### src/rtl/pipe_hazard_ctrl_if.sv
// Hazard-controller bundle: D/E/M register-use fields, exception strobes,
// and the stall/flush/clear outputs with the performance counters.
interface pipe_hazard_ctrl_if;
   logic [4:0]  rsD;
   logic [4:0]  rtD;
   logic [1:0]  tuse_rsD;
   logic [1:0]  tuse_rtD;
   logic [4:0]  waE;
   logic [1:0]  tnewE;
   logic [4:0]  waM;
   logic [1:0]  tnewM;
   logic        md_useD;
   logic        md_startE;
   logic        md_divE;
   logic        exc_M;
   logic        eret_M;
   logic        stallFD;
   logic        Eclr;
   logic        DEMWclr;
   logic        md_busy;
   logic [31:0] stall_cnt;
   logic [15:0] flush_cnt;

   modport master (
      output rsD, rtD, tuse_rsD, tuse_rtD, waE, tnewE, waM, tnewM,
             md_useD, md_startE, md_divE, exc_M, eret_M,
      input  stallFD, Eclr, DEMWclr, md_busy, stall_cnt, flush_cnt
   );

   modport slave (
      input  rsD, rtD, tuse_rsD, tuse_rtD, waE, tnewE, waM, tnewM,
             md_useD, md_startE, md_divE, exc_M, eret_M,
      output stallFD, Eclr, DEMWclr, md_busy, stall_cnt, flush_cnt
   );
endinterface

### src/rtl/pipe_hazard_ctrl.sv
// Stall/flush sequencer for the five-stage pipeline: Tuse/Tnew register hazards,
// multiply/divide busy tracking, exception/ERET flush arbitration, perf counters.
module pipe_hazard_ctrl #(
   parameter int MULT_CYC = 5,
   parameter int DIV_CYC  = 10   // cnt is 4 bits, so at most 15
) (
   input  logic              clk,
   input  logic              rst,
   pipe_hazard_ctrl_if.slave bus
);
   typedef enum logic [1:0] {
      IDLE = 2'd0,
      MULT = 2'd1,
      DIV  = 2'd2
   } md_state_t;

   localparam logic [3:0] MULT_LOAD = 4'(MULT_CYC - 1);
   localparam logic [3:0] DIV_LOAD  = 4'(DIV_CYC - 1);

   md_state_t   state_reg, state_next;
   logic [3:0]  cnt_reg, cnt_next;
   logic [31:0] stall_cnt_reg;
   logic [15:0] flush_cnt_reg;

   logic [1:0][4:0] src;
   logic [1:0][1:0] tuse;
   logic [1:0]      haz;
   logic            md_busy_int;
   logic            md_haz;
   logic            stall_raw;
   logic            flush_raw;
   logic            stall_int;
   logic            flush_int;

   assign src[0]  = bus.rsD;
   assign src[1]  = bus.rtD;
   assign tuse[0] = bus.tuse_rsD;
   assign tuse[1] = bus.tuse_rtD;

   // Stall only when a producer is strictly later than the consumer's deadline;
   // equal times are covered by the forwarding network.
   genvar gi;
   generate
      for (gi = 0; gi < 2; gi++) begin : g_src
         assign haz[gi] = (src[gi] != 5'd0) && (tuse[gi] != 2'd3) &&
                          (((bus.waE == src[gi]) && (bus.tnewE > tuse[gi])) ||
                           ((bus.waM == src[gi]) && (bus.tnewM > tuse[gi])));
      end
   endgenerate

   assign md_busy_int = (state_reg != IDLE);
   assign md_haz      = bus.md_useD && (bus.md_startE || md_busy_int);
   assign stall_raw   = haz[0] || haz[1] || md_haz;
   assign flush_raw   = bus.exc_M || bus.eret_M;

   assign flush_int = !rst && flush_raw;
   assign stall_int = !rst && stall_raw && !flush_raw;

   assign bus.stallFD   = stall_int;
   assign bus.Eclr      = stall_int;
   assign bus.DEMWclr   = flush_int;
   assign bus.md_busy   = md_busy_int;
   assign bus.stall_cnt = stall_cnt_reg;
   assign bus.flush_cnt = flush_cnt_reg;

   always_ff @(posedge clk) begin
      if (rst) begin
         state_reg     <= IDLE;
         cnt_reg       <= 4'd0;
         stall_cnt_reg <= 32'd0;
         flush_cnt_reg <= 16'd0;
      end else begin
         state_reg     <= state_next;
         cnt_reg       <= cnt_next;
         stall_cnt_reg <= stall_cnt_reg + {31'd0, stall_int};
         flush_cnt_reg <= flush_cnt_reg + {15'd0, flush_int};
      end
   end

   // A running operation has already committed past E, so a flush only blocks a new start.
   always_comb begin
      state_next = state_reg;
      cnt_next   = cnt_reg;
      case (state_reg)
         IDLE: begin
            if (bus.md_startE && !flush_raw) begin
               state_next = bus.md_divE ? DIV : MULT;
               cnt_next   = bus.md_divE ? DIV_LOAD : MULT_LOAD;
            end
         end
         MULT, DIV: begin
            if (cnt_reg == 4'd0) begin
               state_next = IDLE;
            end else begin
               cnt_next = cnt_reg - 4'd1;
            end
         end
         default: begin
            state_next = IDLE;
            cnt_next   = 4'd0;
         end
      endcase
   end
endmodule

### src/flat_wrapper.sv
// flat-port wrapper written by rule: the top's interface ports become plain ports
module pipe_hazard_ctrl_flat 
#(
   parameter int MULT_CYC = 5,
   parameter int DIV_CYC  = 10                                  
)
  (clk, rst, bus_rsD, bus_rtD, bus_tuse_rsD, bus_tuse_rtD, bus_waE, bus_tnewE, bus_waM, bus_tnewM, bus_md_useD, bus_md_startE, bus_md_divE, bus_exc_M, bus_eret_M, bus_stallFD, bus_Eclr, bus_DEMWclr, bus_md_busy, bus_stall_cnt, bus_flush_cnt);
  pipe_hazard_ctrl_if bus_i ();
  input  logic clk;
  input  logic rst;
  input wire logic [$bits(bus_i.rsD)-1:0] bus_rsD;
  input wire logic [$bits(bus_i.rtD)-1:0] bus_rtD;
  input wire logic [$bits(bus_i.tuse_rsD)-1:0] bus_tuse_rsD;
  input wire logic [$bits(bus_i.tuse_rtD)-1:0] bus_tuse_rtD;
  input wire logic [$bits(bus_i.waE)-1:0] bus_waE;
  input wire logic [$bits(bus_i.tnewE)-1:0] bus_tnewE;
  input wire logic [$bits(bus_i.waM)-1:0] bus_waM;
  input wire logic [$bits(bus_i.tnewM)-1:0] bus_tnewM;
  input wire logic [$bits(bus_i.md_useD)-1:0] bus_md_useD;
  input wire logic [$bits(bus_i.md_startE)-1:0] bus_md_startE;
  input wire logic [$bits(bus_i.md_divE)-1:0] bus_md_divE;
  input wire logic [$bits(bus_i.exc_M)-1:0] bus_exc_M;
  input wire logic [$bits(bus_i.eret_M)-1:0] bus_eret_M;
  output wire logic [$bits(bus_i.stallFD)-1:0] bus_stallFD;
  output wire logic [$bits(bus_i.Eclr)-1:0] bus_Eclr;
  output wire logic [$bits(bus_i.DEMWclr)-1:0] bus_DEMWclr;
  output wire logic [$bits(bus_i.md_busy)-1:0] bus_md_busy;
  output wire logic [$bits(bus_i.stall_cnt)-1:0] bus_stall_cnt;
  output wire logic [$bits(bus_i.flush_cnt)-1:0] bus_flush_cnt;
  assign bus_i.rsD = bus_rsD;
  assign bus_i.rtD = bus_rtD;
  assign bus_i.tuse_rsD = bus_tuse_rsD;
  assign bus_i.tuse_rtD = bus_tuse_rtD;
  assign bus_i.waE = bus_waE;
  assign bus_i.tnewE = bus_tnewE;
  assign bus_i.waM = bus_waM;
  assign bus_i.tnewM = bus_tnewM;
  assign bus_i.md_useD = bus_md_useD;
  assign bus_i.md_startE = bus_md_startE;
  assign bus_i.md_divE = bus_md_divE;
  assign bus_i.exc_M = bus_exc_M;
  assign bus_i.eret_M = bus_eret_M;
  assign bus_stallFD = bus_i.stallFD;
  assign bus_Eclr = bus_i.Eclr;
  assign bus_DEMWclr = bus_i.DEMWclr;
  assign bus_md_busy = bus_i.md_busy;
  assign bus_stall_cnt = bus_i.stall_cnt;
  assign bus_flush_cnt = bus_i.flush_cnt;
  pipe_hazard_ctrl #(.MULT_CYC(MULT_CYC), .DIV_CYC(DIV_CYC)) u_core (.clk(clk), .rst(rst), .bus(bus_i));
endmodule
### config.mk
export PLATFORM = asap7
export DESIGN_NAME = pipe_hazard_ctrl_flat
export DESIGN_NICKNAME = d
export VERILOG_FILES = /design/src/rtl/pipe_hazard_ctrl_if.sv /design/src/rtl/pipe_hazard_ctrl.sv /design/src/flat_wrapper.sv
export SDC_FILE = /design/constraint.sdc
export NUM_CORES = 1
export LEC_CHECK = 0
export BUFFER_PORTS_ARGS = -buffer_cell BUFx3_ASAP7_75t_R
export CAP_MARGIN = 20
export CORE_ASPECT_RATIO = 2
export CORE_UTILIZATION = 40
export CORNER = WC
export DETAILED_ROUTE_END_ITERATION = 8
export GPL_ROUTABILITY_DRIVEN = 0
export SLEW_MARGIN = 20
export SYNTH_ARGS = -nofsm -noshare
export SYNTH_HDL_FRONTEND = slang
export SYNTH_SLANG_ARGS = --single-unit
### constraint.sdc
# times in ps, capacitances in fF
create_clock -name clk -period 795 [get_ports clk]
set_clock_uncertainty 15 [all_clocks]
set_input_delay 159 -clock clk [delete_from_list [all_inputs] [get_ports clk]]
set_output_delay 159 -clock clk [all_outputs]
set_load 0.5 [all_outputs]
# Word level (Yosys, flattened, before mapping)
# Cells that the tools add are included.
[classes]
n_addsub = 3
magnitude_cmp = 4
eq_ne = 11
muxes = 8
reduce_logical = 29
[op_table]
columns = ["cell", "count"]
rows = [
  ["$add A32 B1 Y32", 1],
  ["$eq A5 B5 Y1", 4],
  ["$add A16 B1 Y16", 1],
  ["$logic_and A1 B1 Y1", 13],
  ["$mux W4", 3],
  ["$reduce_bool A5 Y1", 2],
  ["$gt A2 B2 Y1", 4],
  ["$pmux W4 S2", 1],
  ["$logic_or A1 B1 Y1", 6],
  ["$mux W2", 3],
  ["$ne A2 B2 Y1 const B", 3],
  ["$logic_not A4 Y1", 1],
  ["$ne A2 B1 Y1 const B", 2],
  ["$pmux W2 S2", 1],
  ["$reduce_and A2 Y1", 2],
  ["$sub A4 B1 Y4 const B", 1],
  ["$eq A2 B1 Y1 const B", 1],
  ["$eq A2 B2 Y1 const B", 1],
  ["$logic_not A1 Y1", 2],
  ["$logic_not A2 Y1", 1],
  ["$reduce_bool A2 Y1", 1],
  ["$reduce_or A2 Y1", 1],
]
[word_totals]
regBits = 54
inputBits = 35
output_inout_bits = 52
elab_cells = 59

# Logic depth before layout (Yosys ltp)
# Gate-level depths: netlist of the first run.
[logic_depth]
ltp_word = 9
ltp_mapped = 9
mapped_depth_nobuf = 7

# Worst setup path after synthesis of the first run
# Ideal clock, no wire load.
[synth_timing]
path_kind = "in2out"
startpoint = "input port bus_tuse_rtD[1]"
endpoint = "output port bus_stallFD"
arrival_ps = 501.3
t_required_ps = 621.0
setup_slack_ps = 119.7
stages = 8
n_path_buf = 2
path_cell_list = "INVx1 AO22x1 AND5x1 AO22x1 AOI221x1 BUFx2 NOR2x1 BUFx2"
[synth_via]
elab_chain_cells = 8
elab_cells_between_ends = 12
classes_between = "order compare (2); eq/ne (1); reduce/logical (9)"
[synth_lines]
columns = ["item", "line", "rtl"]
rows = [
  ["start: declaration", "flat_wrapper.sv:14", "input wire logic [$bits(bus_i.tuse_rtD)-1:0] bus_tuse_rtD;"],
  ["$gt A2 B2 Y1 (on tied branches)", "pipe_hazard_ctrl.sv:46, pipe_hazard_ctrl.sv:47", ""],
  ["$logic_and A1 B1 Y1 (on tied branches)", "pipe_hazard_ctrl.sv:46, pipe_hazard_ctrl.sv:47", ""],
  ["$logic_or A1 B1 Y1", "pipe_hazard_ctrl.sv:46", "(((bus.waE == src[gi]) && (bus.tnewE > tuse[gi])) ||"],
  ["$logic_and A1 B1 Y1 *", "pipe_hazard_ctrl.sv:45", "assign haz[gi] = (src[gi] != 5'd0) && (tuse[gi] != 2'd3) &&"],
  ["$logic_or A1 B1 Y1 * (2 in a row)", "pipe_hazard_ctrl.sv:53", "assign stall_raw = haz[0] || haz[1] || md_haz;"],
  ["$logic_and A1 B1 Y1 * (2 in a row)", "pipe_hazard_ctrl.sv:57", "assign stall_int = !rst && stall_raw && !flush_raw;"],
  ["end: declaration", "flat_wrapper.sv:24", "output wire logic [$bits(bus_i.stallFD)-1:0] bus_stallFD;"],
]
# Every way passes the cells marked *; elsewhere a longest branch is shown, timed or not.

# Worst setup path after layout of the first run
# Ends and elaborated chain as after synthesis.

==> summary.md, run 1 <==
| Metric | Value |
|---|---|
| Number of vias after detailed routing | 3880 |
| Final standard cell area without fillers | 60.4 µm² |
| Type of destination of the critical path | primary output |
| Synthesized area | 49.3 µm² |
| Post-Layout Cell Count | 612 |
| Number of DRC violations after detailed-routing iteration 0 | 67 |
| First-pass DRT Iterations | 3 |
| Antenna diodes | 0 |
| Sum of routed wire length over all layers | 1.10 mm |
| CTS Hold Buffers Added | 0 |
| Number of ports placed on the die boundary | 87 |
| Sequential cell area fraction in the yosys report | 0.320 |
| Number of global-route vias before repair | 3886 |
| Min Hold Slack | 88.6 ps |
| Number of port buffers | 86 |
| Fraction of the mapped netlist area in adder cells | 0.00266 |
| Leak | 0.830 µW |
| Final Hold Fails | 0 |
| Worst flop-to-flop path startpoint | u_core.bus.flush_cnt[0]$_SDFF_PP0_ |
| Number of nets at the end of the flow | 532 |
| Filler cells | 694 |
| Fraction of layout cells with a size suffix above 1 | 0.357 |
| Remaining design rule violation count | 0 |
| Setup-violating endpoint count in the final report | 0 |
| Clk buf depth | 2 |
| Post-cts gate resize count | 0 |
| Post-Syn Nets | 452 |
| TritonCTS clock tree | built |
| Flip-flop and latch count after synthesis | 54 |
| Worst VDD drop | 1.03 mV |
| Global Route Usage Sum | 0.0760 |
| Worst setup SP type | input port |
| CTS sink cnt | 54 |
| Clk slew on worst S/H paths | 47 ps |
| Sum of overflow across all layers after global routing | 0 |
| Mean number of vias per cell | 6.34 |
| Share of flip-flops with an asynchronous set or reset | 0 |
| HP Class | reg -> reg |
| Num CTS Buffers | 5 |
| Most instantiated library cell after synthesis | INVx1_ASAP7_75t_R |
| Total of warnings raised by yosys | 1 |
| Highest fanout seen on the critical path | 4 |
| Achievable frequency | 1.62 GHz |
| Ranking of synthesized cells by area | DFFHQNx1_ASAP7_75t_R (32%), XNOR2x2_ASAP7_75t_R (7.5%), AND3x1_ASAP7_75t_R (5.9%) |
| Die Y | 17.7 µm |
| Min Clock Period, post-route | 618 ps |
| Placed Cells | 600 |
| Source-to-sink clock delay at the later pin of the worst-skew pair | 89 ps |
| Top_reg_cell synth | DFFHQNx1_ASAP7_75t_R |
| Dominant combinational cell family by area after synthesis | simple AND/OR/NAND/NOR gates |
| Post-synth top cells | INVx1_ASAP7_75t_R (65), DFFHQNx1_ASAP7_75t_R (54), AND3x1_ASAP7_75t_R (33) |
| Pin count of the biggest net entering global routing | 46 |
| Post-CTS repair timing setup buffer count | 0 |
| Slew at the pin with the worst max-slew slack | 160 ps |
| Synthesized netlist cell count | 417 |
| First-pass GRT wire length | 1.73 mm |
| Beginning of the worst hold path | u_core.bus.flush_cnt[2]$_SDFF_PP0_ |
| Avg Inst Size Synth | 0.118 µm² |
| Area after DPL | 58.9 µm² |
| XOR/XNOR Fraction of Synth Area | 0.0784 |
| Setup repair after global routing missed its margin | no |
| Std-Cell Core Area | 120 µm² |
| Cell area power density | 2010 nW/µm² |
| Final Cycle Share | 0.778 |
| Status | complete, no violations |
| Total number of H-tree levels | 2 |
| Yosys top cell area share | 0.320 |
| CP Data Arrival Time | 444 ps |
| DP HPWL | 859 µm |
| Required time reported for the critical path endpoint | 621 ps |
| Cell type with the highest aggregate area in the netlist | DFFHQNx1_ASAP7_75t_R |
| DIE WIDTH | 9.85 µm |
| Post-synthesis simple-gate area fraction | 0.328 |
| Die footprint | 174 µm² |
| Post-detailed-route wirelength per cell | 1.79 µm |
| Count of pins over their slew limit | 0 |
| Count of unique library cells instantiated by Yosys | 32 |
| Area growth from synthesis to layout | 22.7% |
| Max reg flops | 32 |
| Setup TNS | 0 ps |
| Reported max-cap violation count | 0 |
| Antenna-violating nets left | 0 |
| Initial core utilization | 0.412 |
| Core Rows | 57 |
| Fraction of the mapped netlist area in compound gates | 0.182 |
| Launching instance or port of the critical path | bus_tuse_rtD[1] |
| Worst setup path class | in -> out |
| Worst slew margin relative to its limit | 0.500 |
| Root buffer cell | BUFx4_ASAP7_75t_R |
layout by cell type (no fill, tap or decap), drive strengths merged:
cell / n
AND2: 8
AND3: 37
AND4: 6
AND5: 9
AO21: 18
AO22: 5
AO221: 1
AOI21: 17
AOI211: 1
AOI221: 1
BUF: 98
DFFHQN: 54
INV: 69
MAJ: 1
NAND2: 15
NOR2: 23
NOR3: 3
OA21: 23
OA211: 5
OA22: 1
OAI21: 10
OR2: 8
OR3: 32
OR4: 18
OR5: 11
XNOR2: 24
critical path, cell delays in order:
cell and delay (ps):
BUFx3_ASAP7_75t_R 21, INVx1_ASAP7_75t_R 21, AO22x1_ASAP7_75t_R 38, AND5x1_ASAP7_75t_R 59
AO22x1_ASAP7_75t_R 42, AOI221x1_ASAP7_75t_R 40, NOR2x1_ASAP7_75t_R 31, BUFx3_ASAP7_75t_R 32
final cells by class:
type                       instances  area, µm²  share of cell area
timing repair buffer              93       8.50               0.141
clock buffer                       5      0.510             0.00844
inverter                          66       2.90              0.0480
tap                              114       3.32              0.0550
clock inverter                     3      0.306             0.00507
sequential                        54       15.7               0.260
multi-input combinational        277       29.2               0.482
cells by family after synthesis:
kind of cell	count (synthesis)
buf+inv	86
compound gates	82
simple gates	170
flops	54
xor+xnor	24
fa+ha+maj	1
final timing paths:
path	slack, ps	cells past startpoint	end
worst min-delay path	89	2	u_core.bus.flush_cnt[2]$_SDFF_PP0_
worst max-delay path	177	8	bus_stallFD
worst min register to register	89	2	u_core.bus.flush_cnt[2]$_SDFF_PP0_
worst max register to register	197	7	u_core.bus.flush_cnt[15]$_SDFF_PP0_
through the flow:
step / power (µW) / worst slack [ps] / util
global route: 125 / 161 / 0.505
finish: 122 / 177 / 0.505
floorplan: 83.4 / 120 / -
detailed placement: 89.4 / 130 / 0.492
global placement: 89.3 / 134 / 0.492
CTS: 121 / 173 / 0.499
power breakdown:
group          total [µW]  internal, µW  switching (µW)  leakage, µW
clock network        33.7          11.1            22.6       0.0136
logic                22.7          11.5            10.5        0.680
registers            65.2          64.1           0.987        0.136
total                 122          86.6            34.1        0.830
routing by layer:
layer	vias to the layer above	routed length [µm]	GRT usage
M7	-	0	0
M1	1602	-	-
M6	0	0	0
M2	2076	382	0.134
M3	157	597	0.177
M5	0	50	0.0301
M4	45	65	0.0234
No activity file was read; power rests on OpenSTA's default activity.
==> inputs of run 2 (changes only) <==
- ABC_AREA: unset -> 1
- clock period: 795 -> 640 ps (I/O delays scaled with it)
==> run 2 against run 1 <==
Compared with the run above: global-route usage rose by 0.53 points; die area up 15%; hold slack worse by 18 ps; non-clock buffer count fell by 3.
==> summary.md, run 2 <==
| Metric | Value |
|---|---|
| Post-CTS repair timing setup buffer count | 0 |
| Antenna-violating nets left | 0 |
| Cell type with the highest aggregate area in the netlist | DFFHQNx1_ASAP7_75t_R |
| Flip-flop and latch count after synthesis | 54 |
| Synthesized area | 58.3 µm² |
| Mean number of vias per cell | 5.92 |
| Ranking of synthesized cells by area | DFFHQNx1_ASAP7_75t_R (27%), INVx1_ASAP7_75t_R (7.3%), NOR2x1_ASAP7_75t_R (7.1%) |
| Achievable frequency | 1.76 GHz |
| Final Hold Fails | 0 |
| Worst slack at placement | 32.6 ps |
| Final Cycle Share | 0.888 |
| CTS sink cnt | 54 |
| Highest fanout seen on the critical path | 5 |
| Filler cells | 819 |
| Die Y | 19.1 µm |
| Highest-count cells in the layout ignoring fill and taps | INVx1_ASAP7_75t_R (97), BUFx3_ASAP7_75t_R (86), DFFHQNx1_ASAP7_75t_R (54), NOR2x1_ASAP7_75t_R (47), AND3x1_ASAP7_75t_R (39) |
| Num CTS Buffers | 5 |
| Post-synth top cells | INVx1_ASAP7_75t_R (97), DFFHQNx1_ASAP7_75t_R (54), NOR2x1_ASAP7_75t_R (47) |
| Worst slew margin relative to its limit | 0.479 |
| Status | complete, no violations |
| Total of warnings raised by yosys | 1 |
| Area occupied by registers | 15.7 µm² |
| Source-to-sink clock delay at the later pin of the worst-skew pair | 86 ps |
| Initial core utilization | 0.411 |
| Number of global-route vias before repair | 4291 |
| Clk slew on worst S/H paths | 47 ps |
| Area growth from synthesis to layout | 20.0% |
| Remaining design rule violation count | 0 |
| Reported max-cap violation count | 0 |
| Setup repair after global routing missed its margin | no |
| Root buffer cell | BUFx4_ASAP7_75t_R |
| First-pass DRT Iterations | 4 |
| HP Class | reg -> reg |
| Count of pins over their slew limit | 0 |
| Number of ports placed on the die boundary | 87 |
| Final standard cell area without fillers | 70.0 µm² |
| Required time reported for the critical path endpoint | 497 ps |
| Worst setup SP type | register |
| Die footprint | 201 µm² |
| Most frequent standard cell in the layout excluding fill and tap cells | INVx1_ASAP7_75t_R |
| Sum of routed wire length over all layers | 1.31 mm |
| Number of DRC violations after detailed-routing iteration 0 | 106 |
| Max reg flops | 32 |
| Leak | 0.873 µW |
| DIE WIDTH | 10.5 µm |
| CP Data Arrival Time | 425 ps |
| Worst VDD drop | 0.875 mV |
| Share of flip-flops with an asynchronous set or reset | 0 |
| Setup-violating endpoint count in the final report | 0 |
| Clk buf depth | 2 |
| Global Route Usage Sum | 0.0813 |
| Avg Inst Size Synth | 0.120 µm² |
| Switching pwr | 48.3 µW |
| Area after DPL | 68.9 µm² |
| Number of nets at the end of the flow | 611 |
| DP HPWL | 1.13 mm |
| Sequential group share of total power | 0.477 |
| Synthesized netlist cell count | 487 |
| Post-detailed-route wirelength per cell | 1.87 µm |
| Min Clock Period, post-route | 568 ps |
| Std-Cell Core Area | 142 µm² |
| Type of destination of the critical path | primary output |
| Setup TNS | 0 ps |
| Core Rows | 62 |
| Post-route setup slack | 71.9 ps |
| Cell area power density | 2540 nW/µm² |
| Sum of overflow across all layers after global routing | 0 |
| Number of vias after detailed routing | 4146 |
| Most instantiated library cell after synthesis | INVx1_ASAP7_75t_R |
| Fraction of layout cells with a size suffix above 1 | 0.323 |
| TritonCTS clock tree | built |
| Top_reg_cell synth | DFFHQNx1_ASAP7_75t_R |
| Slew at the pin with the worst max-slew slack | 167 ps |
| First-pass GRT wire length | 2.08 mm |
| Count of unique library cells instantiated by Yosys | 33 |
| Multi-input gate area in the final layout | 37.2 µm² |
| Internal cell power | 129 µW |
| CTS Hold Buffers Added | 0 |
| Clock power frac | 0.278 |
| Antenna diodes | 0 |
| Sequential cell area fraction in the yosys report | 0.270 |
| Yosys top cell area share | 0.270 |
| Post-Syn Nets | 522 |
| Total number of H-tree levels | 2 |
| Pin count of the biggest net entering global routing | 28 |
| Post-cts gate resize count | 0 |
| Number of port buffers | 86 |
| Worst setup path class | reg -> out |
| Relative contribution of combinational cells to total power | 0.246 |
| Switching Share | 0.271 |
==> run 2: cell types whose count changed after synthesis, sizes merged, moves of 10 or more <==
cell and change:
NAND2 +15, INV +36, NAND3 +27, NOR2 +30, BUF -12, OR4 -18, XNOR2 -15, OR5 -11
XOR2 +21, NOR3 +10, OR3 -27
==> run 2: cell families after synthesis <==
| kind of cell | count (synthesis) | share of synthesized area |
|---|---|---|
| xor gates and xnor gates | 30 | 0.0831 |
| DFF | 54 | 0.270 |
| buffers and inverters | 110 | 0.0916 |
| AOI/OAI and AO/OA | 94 | 0.177 |
| and+or+nand+nor | 199 | 0.379 |
==> run 2: routing by layer <==
layer | wire length (µm) | vias up | GRT usage
M1 | - | 1738 | -
M2 | 398 | 2217 | 0.135
M3 | 781 | 162 | 0.203
M4 | 92 | 29 | 0.0249
M5 | 38 | 0 | 0.0228
M6 | 0 | 0 | 0
M7 | 0 | - | 0
==> run 2: stage by stage <==
stage	std cells	power, µW	hold WS, ps	util
after floorplan	487	122	67.3	-
after global placement	693	132	70.4	0.486
after detailed placement	693	132	71.3	0.486
after CTS	700	179	71.3	0.493
after global routing	700	184	73.8	0.493
final	700	178	70.6	0.493
==> run 2: critical path: stages, from the launching register on <==
cell and delay (ps):
DFFHQNx1_ASAP7_75t_R 104, AND2x2_ASAP7_75t_R 48, INVx1_ASAP7_75t_R 21, OA21x2_ASAP7_75t_R 42, AOI21x1_ASAP7_75t_R 17, AOI21x1_ASAP7_75t_R 59, BUFx3_ASAP7_75t_R 48
==> run 2: area by class of cell <==
cell class	instances	share of cell area
clock buffers	7	0.0146
inverters	102	0.0652
well taps	124	0.0517
repair buffers	90	0.112
flip-flops and latches	54	0.225
multi-input cells	323	0.532
==> run 2: power by group through the flow <==
stage                     registers [µW]  clock network (µW)  logic [µW]
final                               84.9                49.4        43.7
after global placement              88.4                   0        43.5
after floorplan                     88.0                   0        33.7
after global routing                85.1                52.5        46.0
after detailed placement            88.3                   0        43.8
after CTS                           84.9                50.6        44.0
==> run 2: worst paths after layout <==
check	from	to	slack (ps)	cells past startpoint
setup / recovery	u_core.state_reg[0]$_SDFFE_PP0P_	bus_stallFD	72	6
hold / removal	u_core.bus.stall_cnt[6]$_SDFF_PP0_	u_core.bus.stall_cnt[6]$_SDFF_PP0_	71	1
setup reg to reg	u_core.state_reg[0]$_SDFFE_PP0P_	u_core.bus.stall_cnt[15]$_SDFF_PP0_	125	10
hold reg to reg	u_core.bus.stall_cnt[6]$_SDFF_PP0_	u_core.bus.stall_cnt[6]$_SDFF_PP0_	71	1
==> inputs of run 3 (changes only) <==
- BUFFER_PORTS_ARGS: -buffer_cell BUFx3_ASAP7_75t_R -> -buffer_cell BUFx2_ASAP7_75t_R
- PLACE_DENSITY_LB_ADDON: unset -> 0.3
==> run 3 against run 2 <==
Compared with the run above: cell count unchanged; die area stayed put; sequential share of layout area rose by 0.35 points; flip-flop and latch count stayed put; wire length shrank 2.1%; hold slack worse by 0.31 ps; critical path depth did not move; register-to-register slack improved by 4 ps; worst setup slack better by 8.7 ps; first-iteration DRC count fell by 42%; critical path type unchanged; critical endpoint unchanged.
==> summary.md, run 3 (synthesis results as in run 2) <==
| Metric | Value |
|---|---|
| TritonCTS clock tree | built |
| Slew at the pin with the worst max-slew slack | 178 ps |
| Cell at the slowest stage of the critical path | DFFHQNx1_ASAP7_75t_R |
| DIE WIDTH | 10.5 µm |
| Initial core utilization | 0.411 |
| Min Hold Slack | 70.3 ps |
| Antenna-violating nets left | 0 |
| Switching Share | 0.278 |
| Filler cells | 799 |
| Post-cts gate resize count | 0 |
| Post-CTS repair timing setup buffer count | 0 |
| Critical Path, Cell by Cell | AND2x2, INVx1, OA21x2, AOI21x1, AOI21x1, BUFx2 |
| DP HPWL | 1.12 mm |
| Buf+Inv Stages, Crit Path | 2 |
| Leak | 0.807 µW |
| Num CTS Buffers | 5 |
| Number of port buffers | 86 |
| Number of vias after detailed routing | 4169 |
| Count of pins over their slew limit | 0 |
| Setup repair after global routing missed its margin | no |
| First-pass GRT wire length | 2.03 mm |
| Sequential group share of total power | 0.470 |
| Total number of H-tree levels | 2 |
| CTS sink cnt | 54 |
| Std-Cell Core Area | 142 µm² |
| Setup-violating endpoint count in the final report | 0 |
| HP Class | reg -> reg |
| Type of destination of the critical path | primary output |
| Area after DPL | 67.7 µm² |
| Source-to-sink clock delay at the later pin of the worst-skew pair | 87 ps |
| Worst VDD drop | 0.969 mV |
| Mean number of vias per cell | 5.96 |
| Highest-count cells in the layout ignoring fill and taps | INVx1_ASAP7_75t_R (97), BUFx2_ASAP7_75t_R (87), DFFHQNx1_ASAP7_75t_R (54), NOR2x1_ASAP7_75t_R (47), AND3x1_ASAP7_75t_R (39) |
| Worst setup SP type | register |
| Achievable frequency | 1.79 GHz |
| First-pass DRT Iterations | 4 |
| Die Y | 19.1 µm |
| M4 track demand over resource in global routing | 0.0302 |
| Worst slew margin relative to its limit | 0.444 |
| Final Hold Fails | 0 |
| Min Clock Period, post-route | 559 ps |
| Sum of overflow across all layers after global routing | 0 |
| Core Rows | 62 |
| Root buffer cell | BUFx4_ASAP7_75t_R |
| Antenna diodes | 0 |
| Status | complete, no violations |
| Required time reported for the critical path endpoint | 497 ps |
| Fraction of layout cells with a size suffix above 1 | 0.323 |
| Number of DRC violations after detailed-routing iteration 0 | 62 |
| Post-detailed-route wirelength per cell | 1.83 µm |
| Reported max-cap violation count | 0 |
| Number of nets at the end of the flow | 610 |
| Internal cell power | 129 µW |
| Final Cycle Share | 0.874 |
| Number of ports placed on the die boundary | 87 |
| Global routing's busiest layer | M3 |
| Worst setup path class | reg -> out |
| Final standard cell area without fillers | 68.9 µm² |
| Highest fanout seen on the critical path | 5 |
| Clk slew on worst S/H paths | 48 ps |
| Most repeated library cell on the critical path | AOI21x1_ASAP7_75t_R |
| Cell area power density | 2620 nW/µm² |
| Number of global-route vias before repair | 4195 |
| Die footprint | 201 µm² |
| Sum of routed wire length over all layers | 1.28 mm |
| Max reg flops | 32 |
| CP Data Arrival Time | 416 ps |
| Pin count of the biggest net entering global routing | 28 |
| Global-route M2 utilization | 0.127 |
| Remaining design rule violation count | 0 |
| Relative contribution of combinational cells to total power | 0.235 |
| Global Route Usage Sum | 0.0796 |
| Clk buf depth | 2 |
| CTS Hold Buffers Added | 0 |
| Clock power frac | 0.295 |
| Delay of the slowest cell on the worst path | 105 ps |
| Switching pwr | 50.1 µW |
| Area growth from synthesis to layout | 18.2% |
| Most frequent standard cell in the layout excluding fill and tap cells | INVx1_ASAP7_75t_R |
| Setup TNS | 0 ps |
| M3 usage in global routing | 0.198 |
| Kind of cell adding the most delay to the critical path | compound AO/OA/AOI/OAI gates |
==> run 3: cell count changes in the layout (fill, tap and decap cells not counted) <==
cell,before,now
BUFx6f_ASAP7_75t_R,0,1
INVx6_ASAP7_75t_R,0,1
BUFx4f_ASAP7_75t_R,0,1
BUFx3_ASAP7_75t_R,86,1
BUFx2_ASAP7_75t_R,5,87
==> run 3: power groups by stage <==
stage	Sequential, µW	Combinational, µW	Clock (µW)
2_1_floorplan	88.0	33.7	0
3_3_place_gp	88.4	42.0	0
3_5_place_dp	88.4	42.4	0
4_1_cts	84.9	42.5	54.0
5_1_grt	85.1	44.5	56.1
6_report	84.9	42.4	53.2
==> run 3: cell type report <==
type | instances | area, µm² | share of cell area
inverter | 102 | 4.56 | 0.0663
timing repair buffer | 89 | 6.58 | 0.0955
clock inverter | 1 | 0.117 | 0.00169
multi-input combinational | 323 | 37.2 | 0.540
sequential | 54 | 15.7 | 0.229
clock buffer | 7 | 1.06 | 0.0155
tap | 124 | 3.62 | 0.0525
==> run 3: per-stage QoR <==
stage | setup slack [ps] | power (µW) | util | instances
CTS | 74.1 | 181 | 0.485 | 700
global route | 57.5 | 186 | 0.485 | 700
floorplan | 110 | 122 | - | 487
global placement | 40.2 | 130 | 0.477 | 692
detailed placement | 36.5 | 131 | 0.477 | 692
finish | 80.5 | 180 | 0.485 | 700
==> run 3: layer usage <==
metal | wire (µm) | vias to the layer above
M7 | 0 | -
M6 | 0 | 0
M5 | 41 | 0
M4 | 101 | 36
M3 | 755 | 177
M2 | 385 | 2218
M1 | - | 1738
==> run 3: path summary, 6_finish.rpt <==
| check | from | to | slack (ps) | cells past startpoint |
|---|---|---|---|---|
| setup / recovery | u_core.state_reg[0]$_SDFFE_PP0P_ | bus_stallFD | 81 | 6 |
| hold / removal | u_core.bus.stall_cnt[6]$_SDFF_PP0_ | u_core.bus.stall_cnt[6]$_SDFF_PP0_ | 70 | 1 |
| setup reg to reg | u_core.state_reg[0]$_SDFFE_PP0P_ | u_core.bus.stall_cnt[12]$_SDFF_PP0_ | 129 | 10 |
| hold reg to reg | u_core.bus.stall_cnt[6]$_SDFF_PP0_ | u_core.bus.stall_cnt[6]$_SDFF_PP0_ | 70 | 1 |
